--- src/rtl/aud_pkg.sv ---
// Shared types and defaults for the audio playback path.
// Holds the FSM state encoding, speed-mode decode and bus width defaults.
package aud_pkg;

    localparam int ADDR_W_DEF = 20;
    localparam int DATA_W_DEF = 16;

    typedef enum logic [1:0] {
        ST_IDLE   = 2'd0,
        ST_RUN    = 2'd1,
        ST_FETCH  = 2'd2,
        ST_PAUSED = 2'd3
    } aud_state_e;

    typedef enum logic [1:0] {
        MODE_NORMAL      = 2'd0,
        MODE_FAST        = 2'd1,
        MODE_SLOW_HOLD   = 2'd2,
        MODE_SLOW_INTERP = 2'd3
    } aud_mode_e;

    // The mode inputs are one-hot or all-low; fast wins if that is ever violated.
    function automatic aud_mode_e decode_mode(input logic fast,
                                              input logic slow_hold,
                                              input logic slow_interp);
        aud_mode_e m;
        m = MODE_NORMAL;
        if (fast)             m = MODE_FAST;
        else if (slow_hold)   m = MODE_SLOW_HOLD;
        else if (slow_interp) m = MODE_SLOW_INTERP;
        return m;
    endfunction

endpackage

--- src/rtl/aud_play_ctrl_if.sv ---
// SRAM read port and DAC serializer handoff of the playback sequencer.
// master = sequencer side, slave = SRAM/serializer side.
interface aud_play_ctrl_if #(
    parameter int ADDR_W = aud_pkg::ADDR_W_DEF,
    parameter int DATA_W = aud_pkg::DATA_W_DEF
);
    logic [ADDR_W-1:0] o_sram_addr;
    logic              o_sram_rd;
    logic [DATA_W-1:0] i_sram_data;
    logic [DATA_W-1:0] o_dac_data;
    logic              o_dac_en;

    modport master (
        output o_sram_addr,
        output o_sram_rd,
        output o_dac_data,
        output o_dac_en,
        input  i_sram_data
    );

    modport slave (
        input  o_sram_addr,
        input  o_sram_rd,
        input  o_dac_data,
        input  o_dac_en,
        output i_sram_data
    );
endinterface

--- src/rtl/aud_interp.sv ---
// Linear interpolation between two samples: s0 + trunc0((s1-s0)*k / F).
// Purely combinational so it can be shared with the record-monitor path.
module aud_interp
    import aud_pkg::*;
#(
    parameter int DATA_W = DATA_W_DEF
) (
    input  logic [DATA_W-1:0] i_s0,
    input  logic [DATA_W-1:0] i_s1,
    input  logic [2:0]        i_k,
    input  logic [3:0]        i_f,
    output logic [DATA_W-1:0] o_y
);
    localparam int PW = DATA_W + 4;

    logic signed [PW-1:0] diff;
    logic signed [PW-1:0] prod;
    logic signed [PW-1:0] fdiv;

    // Signed division truncates toward zero; |quotient| <= |s1-s0|, so no overflow.
    always_comb begin
        diff = $signed({{4{i_s1[DATA_W-1]}}, i_s1}) - $signed({{4{i_s0[DATA_W-1]}}, i_s0});
        prod = diff * $signed({{(PW-3){1'b0}}, i_k});
        fdiv = $signed({{(PW-4){1'b0}}, i_f});
        o_y  = i_s0 + DATA_W'(prod / fdiv);
    end

endmodule

--- src/rtl/aud_play_ctrl.sv ---
// Playback sequencer: reads recorded samples from SRAM once per LRCK frame,
// applies the speed mode and hands one sample per frame to the DAC serializer.
//
// state  | meaning
// IDLE   | stopped, outputs cleared, waiting for play
// RUN    | playing, waiting for the LRCK rising-edge tick
// FETCH  | 4-cycle read/compute of the next sample (ph 0..3)
// PAUSED | outputs cleared, address and step held
module aud_play_ctrl
    import aud_pkg::*;
#(
    parameter int ADDR_W = ADDR_W_DEF,
    parameter int DATA_W = DATA_W_DEF
) (
    input  logic              i_bclk,
    input  logic              i_rst_n,
    input  logic              i_daclrck,
    input  logic              i_play,
    input  logic              i_pause,
    input  logic              i_stop,
    input  logic              i_fast,
    input  logic              i_slow_hold,
    input  logic              i_slow_interp,
    input  logic [2:0]        i_speed,
    input  logic [ADDR_W-1:0] i_end_addr,
    aud_play_ctrl_if.master   bus,
    output logic [1:0]        o_state,
    output logic              o_done
);

    aud_state_e        state_q, state_d;
    aud_mode_e         mode_q, mode_d;
    logic [1:0]        ph_q, ph_d;
    logic [ADDR_W-1:0] addr_q, addr_d;
    logic [2:0]        k_q, k_d;
    logic [2:0]        spd_q, spd_d;
    logic [DATA_W-1:0] s0_q, s0_d;
    logic [DATA_W-1:0] s1_q, s1_d;
    logic [ADDR_W-1:0] sram_addr_q, sram_addr_d;
    logic              sram_rd_q, sram_rd_d;
    logic [DATA_W-1:0] dac_data_q, dac_data_d;
    logic              dac_en_q, dac_en_d;
    logic              done_q, done_d;
    logic              end_q, end_d;
    logic              hold_q, hold_d;
    logic              lrck_q, lrck_d;

    aud_mode_e         mode_in;
    logic              tick;
    logic              cmd_pause;
    logic              cfg_chg;
    logic              at_end;
    logic              past_end;
    logic [3:0]        f_val;
    logic [ADDR_W:0]   next_a;
    logic [2:0]        next_k;
    logic [DATA_W-1:0] interp_y;

    assign mode_in   = decode_mode(i_fast, i_slow_hold, i_slow_interp);
    assign tick      = i_daclrck & ~lrck_q;
    assign cmd_pause = i_pause & ~i_stop;
    assign cfg_chg   = (mode_in != mode_q) || (i_speed != spd_q);
    assign at_end    = (addr_q == i_end_addr);
    assign f_val     = {1'b0, spd_q} + 4'd1;

    aud_interp #(.DATA_W(DATA_W)) u_interp (
        .i_s0 (s0_q),
        .i_s1 (s1_q),
        .i_k  (k_q),
        .i_f  (f_val),
        .o_y  (interp_y)
    );

    // Next address is one bit wider so running past the end never wraps to 0.
    always_comb begin
        next_k = 3'd0;
        next_a = {1'b0, addr_q} + {{ADDR_W{1'b0}}, 1'b1};
        case (mode_q)
            MODE_FAST: next_a = {1'b0, addr_q} + {{(ADDR_W-3){1'b0}}, f_val};
            MODE_SLOW_HOLD, MODE_SLOW_INTERP: begin
                if (k_q != spd_q) begin
                    next_a = {1'b0, addr_q};
                    next_k = k_q + 3'd1;
                end
            end
            default: ;
        endcase
    end

    assign past_end = (next_a > {1'b0, i_end_addr});

    always_comb begin
        state_d     = state_q;
        mode_d      = mode_q;
        ph_d        = ph_q;
        addr_d      = addr_q;
        k_d         = k_q;
        spd_d       = spd_q;
        s0_d        = s0_q;
        s1_d        = s1_q;
        sram_addr_d = sram_addr_q;
        sram_rd_d   = 1'b0;
        dac_data_d  = dac_data_q;
        dac_en_d    = dac_en_q;
        done_d      = 1'b0;
        end_d       = end_q;
        hold_d      = hold_q;
        lrck_d      = i_daclrck;

        case (state_q)
            ST_IDLE: begin
                if (i_play && !i_pause) begin
                    state_d = ST_RUN;
                    addr_d  = '0;
                    k_d     = 3'd0;
                    end_d   = 1'b0;
                    mode_d  = mode_in;
                    spd_d   = i_speed;
                end
            end
            ST_RUN: begin
                if (cmd_pause) begin
                    state_d    = ST_PAUSED;
                    dac_en_d   = 1'b0;
                    dac_data_d = '0;
                end else if (tick && end_q) begin
                    state_d    = ST_IDLE;
                    done_d     = 1'b1;
                    dac_en_d   = 1'b0;
                    dac_data_d = '0;
                    end_d      = 1'b0;
                    addr_d     = '0;
                    k_d        = 3'd0;
                end else if (tick) begin
                    state_d     = ST_FETCH;
                    ph_d        = 2'd0;
                    sram_addr_d = addr_q;
                    sram_rd_d   = 1'b1;
                    if (cfg_chg) begin
                        k_d    = 3'd0;
                        mode_d = mode_in;
                        spd_d  = i_speed;
                    end
                end
            end
            ST_FETCH: begin
                if (cmd_pause) begin
                    hold_d     = 1'b1;
                    dac_en_d   = 1'b0;
                    dac_data_d = '0;
                end
                case (ph_q)
                    2'd0: begin
                        ph_d = 2'd1;
                        if (mode_q == MODE_SLOW_INTERP) begin
                            sram_addr_d = addr_q + {{(ADDR_W-1){1'b0}}, 1'b1};
                            sram_rd_d   = 1'b1;
                        end
                    end
                    2'd1: begin
                        ph_d = 2'd2;
                        s0_d = bus.i_sram_data;
                    end
                    2'd2: begin
                        ph_d = 2'd3;
                        s1_d = (mode_q == MODE_SLOW_INTERP && !at_end) ? bus.i_sram_data : s0_q;
                    end
                    default: begin
                        ph_d = 2'd0;
                        // A pause during the fetch keeps a/k so resume replays this sample.
                        if (hold_q || cmd_pause) begin
                            state_d    = ST_PAUSED;
                            hold_d     = 1'b0;
                            dac_en_d   = 1'b0;
                            dac_data_d = '0;
                        end else begin
                            state_d    = ST_RUN;
                            dac_data_d = (mode_q == MODE_SLOW_INTERP) ? interp_y : s0_q;
                            dac_en_d   = 1'b1;
                            addr_d     = next_a[ADDR_W-1:0];
                            k_d        = next_k;
                            end_d      = past_end;
                        end
                    end
                endcase
            end
            ST_PAUSED: begin
                if (i_play && !i_pause) state_d = ST_RUN;
            end
            default: state_d = ST_IDLE;
        endcase

        if (i_stop) begin
            state_d     = ST_IDLE;
            ph_d        = 2'd0;
            addr_d      = '0;
            k_d         = 3'd0;
            sram_addr_d = '0;
            sram_rd_d   = 1'b0;
            dac_data_d  = '0;
            dac_en_d    = 1'b0;
            done_d      = 1'b0;
            end_d       = 1'b0;
            hold_d      = 1'b0;
        end
    end

    always_ff @(posedge i_bclk or negedge i_rst_n) begin
        if (!i_rst_n) begin
            state_q     <= ST_IDLE;
            mode_q      <= MODE_NORMAL;
            ph_q        <= 2'd0;
            addr_q      <= '0;
            k_q         <= 3'd0;
            spd_q       <= 3'd0;
            s0_q        <= '0;
            s1_q        <= '0;
            sram_addr_q <= '0;
            sram_rd_q   <= 1'b0;
            dac_data_q  <= '0;
            dac_en_q    <= 1'b0;
            done_q      <= 1'b0;
            end_q       <= 1'b0;
            hold_q      <= 1'b0;
            lrck_q      <= 1'b0;
        end else begin
            state_q     <= state_d;
            mode_q      <= mode_d;
            ph_q        <= ph_d;
            addr_q      <= addr_d;
            k_q         <= k_d;
            spd_q       <= spd_d;
            s0_q        <= s0_d;
            s1_q        <= s1_d;
            sram_addr_q <= sram_addr_d;
            sram_rd_q   <= sram_rd_d;
            dac_data_q  <= dac_data_d;
            dac_en_q    <= dac_en_d;
            done_q      <= done_d;
            end_q       <= end_d;
            hold_q      <= hold_d;
            lrck_q      <= lrck_d;
        end
    end

    assign bus.o_sram_addr = sram_addr_q;
    assign bus.o_sram_rd   = sram_rd_q;
    assign bus.o_dac_data  = dac_data_q;
    assign bus.o_dac_en    = dac_en_q;
    assign o_state         = state_q;
    assign o_done          = done_q;

endmodule

--- src/flat_wrapper.sv ---
// flat-port wrapper written by rule: the top's interface ports become plain ports
module aud_play_ctrl_flat import aud_pkg::*;
#(
    parameter int ADDR_W = ADDR_W_DEF,
    parameter int DATA_W = DATA_W_DEF
)
  (i_bclk, i_rst_n, i_daclrck, i_play, i_pause, i_stop, i_fast, i_slow_hold, i_slow_interp, i_speed, i_end_addr, o_state, o_done, bus_o_sram_addr, bus_o_sram_rd, bus_o_dac_data, bus_o_dac_en, bus_i_sram_data);
  aud_play_ctrl_if #(.ADDR_W(ADDR_W), .DATA_W(DATA_W)) bus_i ();
  input  logic i_bclk;
  input  logic i_rst_n;
  input  logic i_daclrck;
  input  logic i_play;
  input  logic i_pause;
  input  logic i_stop;
  input  logic i_fast;
  input  logic i_slow_hold;
  input  logic i_slow_interp;
  input  logic [2:0] i_speed;
  input  logic [ADDR_W-1:0] i_end_addr;
  output logic [1:0] o_state;
  output logic o_done;
  output wire logic [$bits(bus_i.o_sram_addr)-1:0] bus_o_sram_addr;
  output wire logic [$bits(bus_i.o_sram_rd)-1:0] bus_o_sram_rd;
  output wire logic [$bits(bus_i.o_dac_data)-1:0] bus_o_dac_data;
  output wire logic [$bits(bus_i.o_dac_en)-1:0] bus_o_dac_en;
  input wire logic [$bits(bus_i.i_sram_data)-1:0] bus_i_sram_data;
  assign bus_o_sram_addr = bus_i.o_sram_addr;
  assign bus_o_sram_rd = bus_i.o_sram_rd;
  assign bus_o_dac_data = bus_i.o_dac_data;
  assign bus_o_dac_en = bus_i.o_dac_en;
  assign bus_i.i_sram_data = bus_i_sram_data;
  aud_play_ctrl #(.ADDR_W(ADDR_W), .DATA_W(DATA_W)) u_core (.i_bclk(i_bclk), .i_rst_n(i_rst_n), .i_daclrck(i_daclrck), .i_play(i_play), .i_pause(i_pause), .i_stop(i_stop), .i_fast(i_fast), .i_slow_hold(i_slow_hold), .i_slow_interp(i_slow_interp), .i_speed(i_speed), .i_end_addr(i_end_addr), .bus(bus_i), .o_state(o_state), .o_done(o_done));
endmodule
--- config.mk ---
export PLATFORM = asap7
export DESIGN_NAME = aud_play_ctrl_flat
export DESIGN_NICKNAME = d
export VERILOG_FILES = /design/src/rtl/aud_pkg.sv /design/src/rtl/aud_play_ctrl_if.sv /design/src/rtl/aud_interp.sv /design/src/rtl/aud_play_ctrl.sv /design/src/flat_wrapper.sv
export SDC_FILE = /design/constraint.sdc
export NUM_CORES = 1
export LEC_CHECK = 0
export ABC_CLOCK_PERIOD_IN_PS = 3980
export BUFFER_PORTS_ARGS = -buffer_cell BUFx2_ASAP7_75t_R
export CELL_PAD_IN_SITES_DETAIL_PLACEMENT = 1
export CELL_PAD_IN_SITES_GLOBAL_PLACEMENT = 1
export CORE_UTILIZATION = 50
export CORNER = BC
export DETAILED_ROUTE_END_ITERATION = 10
export PLACE_DENSITY_LB_ADDON = 0.1
export SKIP_CTS_REPAIR_TIMING = 1
export SLEW_MARGIN = 40
export SYNTH_ARGS = -nofsm -noshare
export SYNTH_HDL_FRONTEND = slang
export SYNTH_SLANG_ARGS = --single-unit
--- constraint.sdc ---
# times in ps, capacitances in fF
create_clock -name i_bclk -period 3980 [get_ports i_bclk]
set_clock_uncertainty 15 [all_clocks]
set_input_delay 199 -clock i_bclk [delete_from_list [all_inputs] [get_ports i_bclk]]
set_output_delay 199 -clock i_bclk [all_outputs]
set_load 0.5 [all_outputs]
* Word level (Yosys, flattened, before mapping)
Index checks and enable logic that the tools add are counted.
Storage, ports and cells: register bits after elaboration 106, latch bits 0, memory bits (writable) 0, ROM bits 0, input bits 48, memories kept 0
Cells by class: $add $sub $neg 7, $mul 1, div/mod/pow operators 1, magnitude comparators 1, equality and inequality tests 32, shifts and indexed selects 0, mux-type cells 94, bitwise logic cells 4, reduce and logical (&&, ||, !) cells 25
Operators with widths (count):
- 20-bit 2-to-1 mux | 12
- 16-bit 2-to-1 mux | 8
- 20-bit case mux with 3 select lines | 1
- 3-bit 2-to-1 mux | 15
- 21-bit case mux with 2 select lines | 1
- 20-bit case mux with 2 select lines | 1
- 2-bit 2-to-1 mux | 19
- 16-bit case mux with 2 select lines | 1
- 1-bit 2-to-1 mux | 26
- 20-bit by 1-bit adder with 21-bit output (second input constant) | 1
- 20-bit by 4-bit adder with 21-bit output | 1
- 21-bit by 20-bit greater-than comparator with 1-bit output | 1
- 21-bit 2-to-1 mux | 1
- 20-bit by 1-bit adder with 20-bit output (second input constant) | 1
- 20-bit by 5-bit divider with 20-bit output | 1
- 20-bit == test | 1
- 20-bit by 4-bit multiplier with 20-bit output | 1
- 6-bit AND reduction | 3
- 16-bit by 16-bit subtractor with 17-bit output | 1
- 16-bit adder | 1
- 3-bit by 2-bit != test with 1-bit output (second input constant) | 5
- 3-bit != test (second input constant) | 4
- 4-bit by 2-bit != test with 1-bit output (second input constant) | 3
- 2-bit case mux with 3 select lines | 2
- 31 further kinds | 54

* Longest topological paths before layout
Gate-level depths: netlist (run 1).
depth after elaboration 11, gate-level depth with buffers 138

* Hierarchy
A second synthesis (run 1) with hierarchy kept.
Unflattened totals: cells, all modules 2462, area, all modules 299.386 um^2
Modules (own cells, without submodules):
- aud_interp | instances 1, cells an instance 1580, area an instance 182.629 um^2
- aud_play_ctrl | instances 1, cells an instance 882, area an instance 116.757 um^2

* Worst setup path before layout (run 1)
Ideal clock, no wire load.
path type flip-flop to flip-flop, from register u_core.s0_q[2], to register u_core.dac_data_q[10], in the netlist u_core.bus.o_dac_data[10], setup time 14.9 ps, arrival time 2993.9 ps, required time 3950.1 ps, path slack 956.2 ps, stages on the path, launching flop included 134, buffers on the path 3, clock period less this slack 3023.8 ps, cells stage by stage DFFASRHQNx1 -> BUFx4f -> OA222x2 -> OA31x2 -> AOI22x1 -> OAI21x1 -> INVx1 -> MAJx2 -> MAJx2 -> MAJx2 -> MAJx2 -> FAx1 -> AND2x2 -> FAx1 -> XOR2x2 -> NAND2x1 -> OR4x1 -> OR4x1 -> [98 not listed] -> AO21x1 -> XNOR2x2 -> FAx1 -> INVx1 -> FAx1 -> INVx1 -> FAx1 -> AND3x1 -> OA21x2 -> AOI211x1 -> AND4x1 -> MAJx2 -> MAJx2 -> OR4x1 -> AND4x2 -> XNOR2x1 -> NAND3x1 -> AO32x1
Between the ends: cells in the longest elaborated chain, start to end 9
RTL lines:
- start: declaration | line aud_play_ctrl.sv:37 | logic [DATA_W-1:0] s0_q, s0_d;
- start signal: assignment | line aud_play_ctrl.sv:216 | s0_q <= '0;
- start signal: assignment | line aud_play_ctrl.sv:233 | s0_q <= s0_d;
- 16-bit by 16-bit subtractor with 17-bit output | line aud_interp.sv:22 | diff = $signed({{4{i_s1[DATA_W-1]}}, i_s1}) - $signed({{4{i_s0[DATA_W-1]}}, i_s0});
- 20-bit by 4-bit multiplier with 20-bit output | line aud_interp.sv:23 | prod = diff * $signed({{(PW-3){1'b0}}, i_k});
- 20-bit by 5-bit divider with 20-bit output | line aud_interp.sv:25 | o_y = i_s0 + DATA_W'(prod / fdiv);
- 16-bit adder * | line aud_interp.sv:25
- 16-bit 2-to-1 mux * | line aud_play_ctrl.sv:178 | dac_data_d = (mode_q == MODE_SLOW_INTERP) ? interp_y : s0_q;
- 16-bit 2-to-1 mux * | line aud_play_ctrl.sv:171 | if (hold_q || cmd_pause) begin
- 16-bit 2-to-1 mux * | line aud_play_ctrl.sv:152 | case (ph_q)
- 16-bit case mux with 2 select lines * | line aud_play_ctrl.sv:110 | case (state_q)
- 16-bit 2-to-1 mux * | line aud_play_ctrl.sv:193 | if (i_stop) begin
- end signal: assignment | line aud_play_ctrl.sv:237 | dac_data_q <= dac_data_d;
- end: declaration | line aud_play_ctrl.sv:41 | logic [DATA_W-1:0] dac_data_q, dac_data_d;
Mark *: on every way between the ends. The rest lies on a longest branch, timed or not. A chain may end at the register's enable or synchronous reset.

* Worst setup path in the final report (run 1)
from register u_core.s0_q[5], to register u_core.dac_data_q[10], in the netlist u_core.bus.o_dac_data[10]
The elaborated chain is that of the path after synthesis.

==> impl_metrics.json, run 1 <==
{
  "status": "complete, no violations",
  "ff2ff_path_depth": 129,
  "hold_class": "reg -> reg",
  "grt_max_degree": 64,
  "worst-r2r-setup-slack_ps": 679,
  "clk_latency_ps": 47,
  "core_area_um2": 483,
  "nFillCells": 3461,
  "worstPathRequired_ps": 3996,
  "synth_area_um2": 245,
  "max_freq_mhz": 303,
  "fin_area_um2": 256,
  "final_hold_viol_count": 0,
  "drt_first_pass_iters": 4,
  "period_share_pct": 82.9,
  "cts_sinks": 106,
  "fin_nets": 2178,
  "tns_ps": 0,
  "fp-row-count": 81,
  "vias": 19306,
  "setup_viol": 0,
  "cp_data_arrival_time_ps": 3317,
  "hold_end": "u_core.bus.o_dac_data[11]",
  "dieWidth_um": 24.1,
  "overflow": 0,
  "clockBufferDepth": 2,
  "first_global_vias": 17739,
  "drive_above_1_share_pct": 37.5,
  "viasPerCell": 8.52,
  "netlist_instances": 1998,
  "syn_avg_cell_area_um2": 0.123,
  "cp-end-kind": "register",
  "regToRegStartpoint": "u_core.s0_q[5]",
  "drv_slew": 0,
  "root_buffer": "BUFx8",
  "area_growth_pct": 4.52,
  "cp_max_fo": 12,
  "worst_pin_slew_ps": 176,
  "setup.worst_path.class": "reg -> reg",
  "clkSlewWorstSetupHoldPaths_ps": 17,
  "tritoncts": "done",
  "wire_per_inst_um": 2.78,
  "routabilityCongestion": 0.610,
  "crit_path_top_delay_cell": "FAx1",
  "r2r-end": "u_core.bus.o_dac_data[10]",
  "relSlewSlack_pct": 44.9,
  "cts_buffers": 9,
  "h-tree-depth": 3,
  "die_area_um2": 583,
  "cpMostUsedCell": "FAx1",
  "ys_ff_latch": 106,
  "min_period_ps": 3301,
  "grt_pass1_wl_mm": 9.64,
  "num_antenna_cells": 0,
  "max_stage_delay_ps": 87,
  "synth_cell_types": 60,
  "yosysWarningCount": 1,
  "hold_path.startpoint": "u_core.bus.o_dac_data[11]",
  "critPathLaunchType": "register",
  "yosysSeqAreaShare_pct": 16.4,
  "routed_wl_mm": 6.29,
  "drtIter0Drc": 486,
  "dpl.hpwl_mm": 4.97,
  "io_buffers": 88,
  "die_h_um": 24.1,
  "drc_errors": 0,
  "initial_core_util_pct": 50.8,
  "dpl-instance-area_um2": 253,
  "final_antenna_net_count": 0,
  "rsz0062_at_grt": "no",
  "grt_use_total_pct": 12.7,
  "ios": 89,
  "holdPathStages": 1,
  "drv_cap": 0
}
worst max path at each step:
stage                               from                        end  depth (start not counted)
after floorplan           u_core.s0_q[2]  u_core.bus.o_dac_data[10]                        133
after global placement    u_core.s0_q[6]  u_core.bus.o_dac_data[10]                        129
after detailed placement  u_core.s0_q[8]  u_core.bus.o_dac_data[10]                        130
after CTS                 u_core.s0_q[6]  u_core.bus.o_dac_data[10]                        130
after global routing      u_core.s0_q[8]  u_core.bus.o_dac_data[10]                        130
final                     u_core.s0_q[5]  u_core.bus.o_dac_data[10]                        129
cells in the mapped netlist (all sizes together):
master	number	area (µm²)
INV	190	8.41
NAND2	150	13.2
AO21	136	12.0
XNOR2	135	21.8
AND2	124	11.0
OR3	111	9.72
BUF	110	8.51
DFFASRHQN	106	40.2
OA21	103	10.5
NOR2	94	8.40
AND3	69	6.09
OR2	62	5.42
XOR2	60	9.64
OAI21	51	5.95
OA211	47	5.48
OR4	42	4.36
AND4	40	4.13
OAI22	35	5.10
FA	31	6.33
AO22	29	3.86
MAJ	26	3.41
AOI21	24	2.80
AO211	23	5.37
OA31	20	4.37
AO221	19	2.80
AO31	19	4.43
AO32	19	2.22
AOI211	19	3.32
NOR3	15	2.54
AOI22	14	2.04
NAND3	14	2.38
AOI221	13	2.65
AND5	12	1.57
OR5	12	1.40
OA222	7	1.22
OA22	5	0.729
OA33	5	0.729
AO222	3	0.525
OA221	2	0.467
AO33	1	0.146
TIEHI	1	0.0437
area by class of cell:
type	count	area, µm²	share of cell area (%)
repair buffers	95	7.26	2.83
multi-input cells	1591	188	73.4
clock buffers	11	1.88	0.734
flip-flops and latches	106	40.2	15.7
tie cells	106	4.64	1.81
clock inverters	5	0.977	0.381
well taps	162	4.72	1.84
inverters	190	8.43	3.29
registers in the layout, summed over array words and instances, names as in the netlist, 2 cells and up:
name,cells
u_core.addr_q,20
u_core.bus.o_dac_data,16
u_core.bus.o_sram_addr,20
u_core.k_q,3
u_core.mode_q,2
u_core.o_state,2
u_core.ph_q,2
u_core.s0_q,16
u_core.s1_q,16
u_core.spd_q,3
per-layer routing:
| layer | wire, µm | GRT usage (%) | vias to the layer above | share of wire (%) |
|---|---|---|---|---|
| M1 | - | - | 7141 | - |
| M2 | 2620 | 32.9 | 11069 | 42 |
| M3 | 3060 | 25.4 | 1030 | 49 |
| M4 | 517 | 1.68 | 66 | 8.2 |
| M5 | 93 | 1.76 | 0 | 1.5 |
| M6 | 0 | 0 | 0 | 0 |
| M7 | 0 | 0 | - | 0 |
metrics by stage:
stage	utilization (%)	instances	hold slack (ps)	setup slack, ps
after floorplan	-	2103	21.8	956
after global placement	52.4	2249	23.2	774
after detailed placement	52.4	2249	23.3	717
after CTS	53.0	2265	23.8	707
after global routing	53.1	2266	25.6	567
final	53.1	2266	23.5	679
logic make-up after synthesis:
kind of cell | Yosys count | synth area share, %
compound gates | 594 | 31.3
xor+xnor | 195 | 12.8
fa+ha+maj | 57 | 3.97
buf+inv | 300 | 6.90
flops | 106 | 16.4
other cells | 1 | 0.0178
simple gates | 745 | 28.6
worst max-delay path, delay by kind of cell (launching register included):
family | cells | cell delay, ps
adder cells (fa/ha/maj) | 21 | 675
flip-flops | 1 | 76
XOR/XNOR | 10 | 287
AND/OR/NAND/NOR | 38 | 866
AO/OA/AOI/OAI | 46 | 1108
buffers and inverters | 14 | 227
cells in the final DEF, fill, tap and decap left out, types with 37 or more instances in the layout:
cell type    count
OA211x2         47
OR2x2           62
BUFx2           89
AND4x1          37
TIEHIx1        106
AND3x1          63
OR3x1          110
XOR2x2          59
INVx1          182
NOR2x1          91
AND2x2         122
OAI21x1         51
NAND2x1        146
DFFASRHQNx1    106
XNOR2x2        125
OA21x2         103
OR4x1           37
AO21x1         128
Power of run 1 is not shown: default switching activity piles up to over one toggle a cycle in this logic, so the estimate is an artifact.
==> inputs of run 2 (changes only) <==
- ABC_CLOCK_PERIOD_IN_PS: 3980 -> 2790
- CORE_UTILIZATION: 50 -> 46
- clock period: 3980 -> 2790 ps (I/O delays scaled with it)
==> impl_metrics.json, run 2 (synthesis gave the netlist of run 1 again) <==
{
  "status": "finished with violations",
  "failed_checks": "negative setup slack",
  "drt_first_pass_iters": 4,
  "drv_slew": 0,
  "setup_ws_ps": -32.1,
  "cpMostUsedCell": "FAx1",
  "dieWidth_um": 25.1,
  "fp-row-count": 85,
  "worst_pin_slew_ps": 159,
  "final_antenna_net_count": 0,
  "cts_sinks": 106,
  "m2_length_mm": 2.76,
  "dp_cells": 2505,
  "core_area_um2": 529,
  "relSlewSlack_pct": 50.4,
  "cp_max_fo": 6,
  "tritoncts": "done",
  "crit_path_top_delay_cell": "FAx1",
  "root_buffer": "BUFx8",
  "cp-end-kind": "register",
  "stdcell_count": 2561,
  "viasPerCell": 8.10,
  "worst-r2r-setup-slack_ps": -32,
  "fin_nets": 2465,
  "final_common_cell": "BUFx3",
  "wl_m4_um": 505,
  "period_share_pct": 101,
  "drive_above_1_share_pct": 45.5,
  "rsz0062_at_grt": "yes",
  "wire_per_inst_um": 2.62,
  "worstPathRequired_ps": 2807,
  "wl_m3_mm": 3.35,
  "final_hold_viol_count": 0,
  "mostFrequentLayoutCells": "BUFx3, INVx1, NAND2x1, AO21x1, XNOR2x2",
  "io_buffers": 88,
  "drc_errors": 0,
  "initial_core_util_pct": 46.4,
  "ios": 89,
  "critPathLaunchType": "register",
  "die_h_um": 25.1,
  "holdPathStages": 1,
  "drv_cap": 0,
  "hold_class": "reg -> reg",
  "max_freq_mhz": 354,
  "min_period_ps": 2822,
  "clk_latency_ps": 47,
  "setup.worst_path.class": "reg -> reg",
  "first_global_vias": 18884,
  "vias": 20750,
  "area_growth_pct": 15.4,
  "clkSlewWorstSetupHoldPaths_ps": 18,
  "ff2ff_path_depth": 135,
  "grt_use_total_pct": 12.4,
  "routed_wl_mm": 6.71,
  "clockBufferDepth": 2,
  "num_antenna_cells": 0,
  "grt_max_degree": 57,
  "die_area_um2": 630,
  "h-tree-depth": 3,
  "cts_buffers": 9,
  "drtIter0Drc": 489,
  "overflow": 0,
  "max_stage_delay_ps": 55,
  "routabilityCongestion": 0.602,
  "cp_data_arrival_time_ps": 2839,
  "setup_viol": 9,
  "grt_pass1_wl_mm": 10.2,
  "dpl.hpwl_mm": 5.35
}
-- run 2: cell types whose count changed in the layout (fill, tap and decap cells not counted), moves of 2 or more --
cell and change:
AO21x1 -2, INVx2 +4, AND2x4 +2, INVx1 -5
BUFx6f +6, AND2x2 -2, AND3x1 -2, AO21x2 +2
AND3x4 +3, INVx3 +2, BUFx3 +280
-- run 2: critical path: cells and delay by family, from the launching register on --
kind            cells  cell delay [ps]
compound gates     44              940
simple gates       40              777
fa+ha+maj          19              452
buf+inv            22              304
xor+xnor           10              245
flops               1               52
-- run 2: final timing paths --
check | to | startpoint
max in group asynchronous | u_core.s0_q[10] | i_rst_n
min reg2reg | u_core.bus.o_dac_data[11] | u_core.bus.o_dac_data[11]
min in group asynchronous | u_core.bus.o_sram_addr[7] | i_rst_n
min | u_core.bus.o_dac_data[11] | u_core.bus.o_dac_data[11]
max | u_core.bus.o_dac_data[10] | u_core.s0_q[1]
max reg2reg | u_core.bus.o_dac_data[10] | u_core.s0_q[1]
-- run 2: per-layer routing --
layer	share of wire [%]	global-route usage, %	vias to the layer above
M1	-	-	7712
M2	41	30.7	11928
M3	50	25.5	1019
M4	7.5	2.02	87
M5	1.4	1.51	4
M6	0.015	0	0
M7	0	0	-
-- run 2: through the flow --
step	utilization, %	setup TNS, ps	hold slack [ps]	cell area [µm²]	worst slack [ps]
6_report	53.5	-158	25.6	283	-32.1
5_1_grt	53.5	-1046	26.6	283	-116
3_5_place_dp	52.1	-480	24.4	276	-68.5
4_1_cts	52.7	-608	25.3	279	-80.6
2_1_floorplan	-	-1837	21.8	250	-192
3_3_place_gp	52.0	-19.7	23.5	275	-8.30
-- run 2: final cells by class --
type	count	area, µm²
clock inverter	7	1.37
inverter	190	8.51
tap	170	4.96
tie	106	4.64
clock buffer	9	1.57
timing repair buffer	382	32.9
sequential	106	40.2
fill	3890	246
multi-input combinational	1591	189
Power of run 2 is left out for the same reason.
==> inputs of run 3 (changes only) <==
- ABC_AREA: not set -> 1
- CORE_UTILIZATION: 46 -> 45
==> impl_metrics.json, run 3 <==
{
  "routabilityCongestion": 0.600,
  "die_h_um": 26.6,
  "max_freq_mhz": 372,
  "ys_top_cells_by_area": "DFFASRHQNx1, AOI21x1, OAI21x1",
  "drive_above_1_share_pct": 23.3,
  "cts_buffers": 9,
  "drtIter0Drc": 342,
  "worst_pin_slew_ps": 183,
  "final_antenna_net_count": 0,
  "clkSlewWorstSetupHoldPaths_ps": 17,
  "netlist_instances": 2420,
  "yosys.area.top_type_share_pct": 14.8,
  "dieWidth_um": 26.6,
  "stdcell_count": 2854,
  "cpMostUsedCell": "OAI21x1",
  "wl_m4_um": 449,
  "drc_errors": 0,
  "top_layer": "M5",
  "dp_cells": 2764,
  "grt_use_total_pct": 12.1,
  "fin_nets": 2748,
  "ys_async_sr_fraction_pct": 100,
  "viasPerCell": 7.51,
  "clockBufferDepth": 2,
  "synth_cell_types": 53,
  "synth_area_um2": 272,
  "h-tree-depth": 3,
  "grt_max_degree": 56,
  "final_common_cell": "INVx1",
  "routed_wl_mm": 7.13,
  "vias": 21436,
  "ys_ff_latch": 106,
  "crit_path_top_delay_cell": "DFFASRHQNx1",
  "hold_path.startpoint": "u_core.s1_q[15]",
  "drt_first_pass_iters": 4,
  "clk_latency_ps": 47,
  "relSlewSlack_pct": 42.7,
  "num_antenna_cells": 0,
  "yosysWarningCount": 1,
  "core_area_um2": 597,
  "area_growth_pct": 8.70,
  "hold-worst-slack_ps": 24.6,
  "m2_length_mm": 2.86,
  "cts_sinks": 106,
  "status": "complete, no violations",
  "tns_ps": 0,
  "yosys.area.top_type": "DFFASRHQNx1",
  "synthTopCellsByCount": "INVx1, NOR2x1, NAND2x1, AOI21x1, OAI21x1",
  "cp_max_fo": 6,
  "dpl.hpwl_mm": 5.87,
  "ff2ff_path_depth": 138,
  "first_global_vias": 20399,
  "drv_slew": 0,
  "setup.worst_path.class": "reg -> reg",
  "tritoncts": "done",
  "mostFrequentLayoutCells": "INVx1, NOR2x1, NAND2x1, AOI21x1, OAI21x1",
  "startpoint": "u_core.s1_q[0]",
  "max_stage_delay_ps": 53,
  "yosysMostFrequentCell": "INVx1",
  "wl_m3_mm": 3.72,
  "grt_pass1_wl_mm": 10.9,
  "syn_avg_cell_area_um2": 0.112,
  "setup_viol": 0,
  "io_buffers": 88,
  "nFillCells": 4400,
  "fin_area_um2": 296,
  "synth_flop_cell": "DFFASRHQNx1",
  "initial_core_util_pct": 45.6,
  "drv_cap": 0,
  "die_area_um2": 707,
  "fp-row-count": 90,
  "ios": 89,
  "root_buffer": "BUFx8",
  "worstPathRequired_ps": 2809,
  "min_period_ps": 2691,
  "cp_data_arrival_time_ps": 2710,
  "final_hold_viol_count": 0,
  "holdPathStages": 1,
  "hold_class": "reg -> reg",
  "period_share_pct": 96.5,
  "yosysSeqAreaShare_pct": 14.8,
  "cp-end-kind": "register",
  "wire_per_inst_um": 2.50,
  "regToRegStartpoint": "u_core.s1_q[0]",
  "overflow": 0,
  "dpl-instance-area_um2": 286,
  "critPathLaunchType": "register"
}
-- run 3: layout make-up --
class / instances / area, µm² / share of cell area [%]
Multi-Input combinational cell: 1837 / 207 / 69.9
Sequential cell: 106 / 40.2 / 13.6
Timing Repair Buffer: 212 / 18.7 / 6.33
Inverter: 397 / 17.9 / 6.07
Tap cell: 180 / 5.25 / 1.77
Tie cell: 106 / 4.64 / 1.57
Clock buffer: 10 / 1.65 / 0.557
Clock inverter: 6 / 0.816 / 0.276
-- run 3: worst paths after layout --
check | to | slack, ps
max in group asynchronous | u_core.addr_q[13] | 2591
min in group asynchronous | u_core.s0_q[2] | 77
min reg2reg | u_core.s1_q[15] | 25
min | u_core.s1_q[15] | 25
max reg2reg | u_core.bus.o_dac_data[13] | 99
max | u_core.bus.o_dac_data[13] | 99
-- run 3: routing by layer --
layer,track usage [%],vias up
M1,-,8215
M2,27.9,12373
M3,26.5,758
M4,2.38,90
M5,1.19,0
M6,0,0
M7,0,-
-- run 3: kinds of logic (layout without fill, tap and decap cells) --
family          after synthesis  count (layout)  share of synthesized area [%]
xor+xnor                    172             172                           10.1
other cells                   1             106                         0.0161
buf+inv                     476             625                           9.42
compound gates              766             766                           31.9
fa+ha+maj                    40              40                           2.76
simple gates                859             859                           31.0
flops                       106             106                           14.8
-- run 3: through the flow --
step / setup WS (ps) / utilization [%]
after floorplan: 13.2 / -
after global placement: -48.6 / 47.7
after detailed placement: -87.4 / 47.9
after CTS: -96.6 / 48.3
after global routing: -12.5 / 49.6
final: 99.0 / 49.6
-- run 3: critical path, delay by kind of cell, from the launching register on --
| kind | cells | cell delay, ps |
|---|---|---|
| AND/OR/NAND/NOR | 54 | 828 |
| AO/OA/AOI/OAI | 38 | 631 |
| XOR/XNOR | 14 | 426 |
| adder cells (fa/ha/maj) | 14 | 376 |
| buffers and inverters | 18 | 318 |
| flip-flops | 1 | 53 |
Power of run 3 is left out for the same reason.
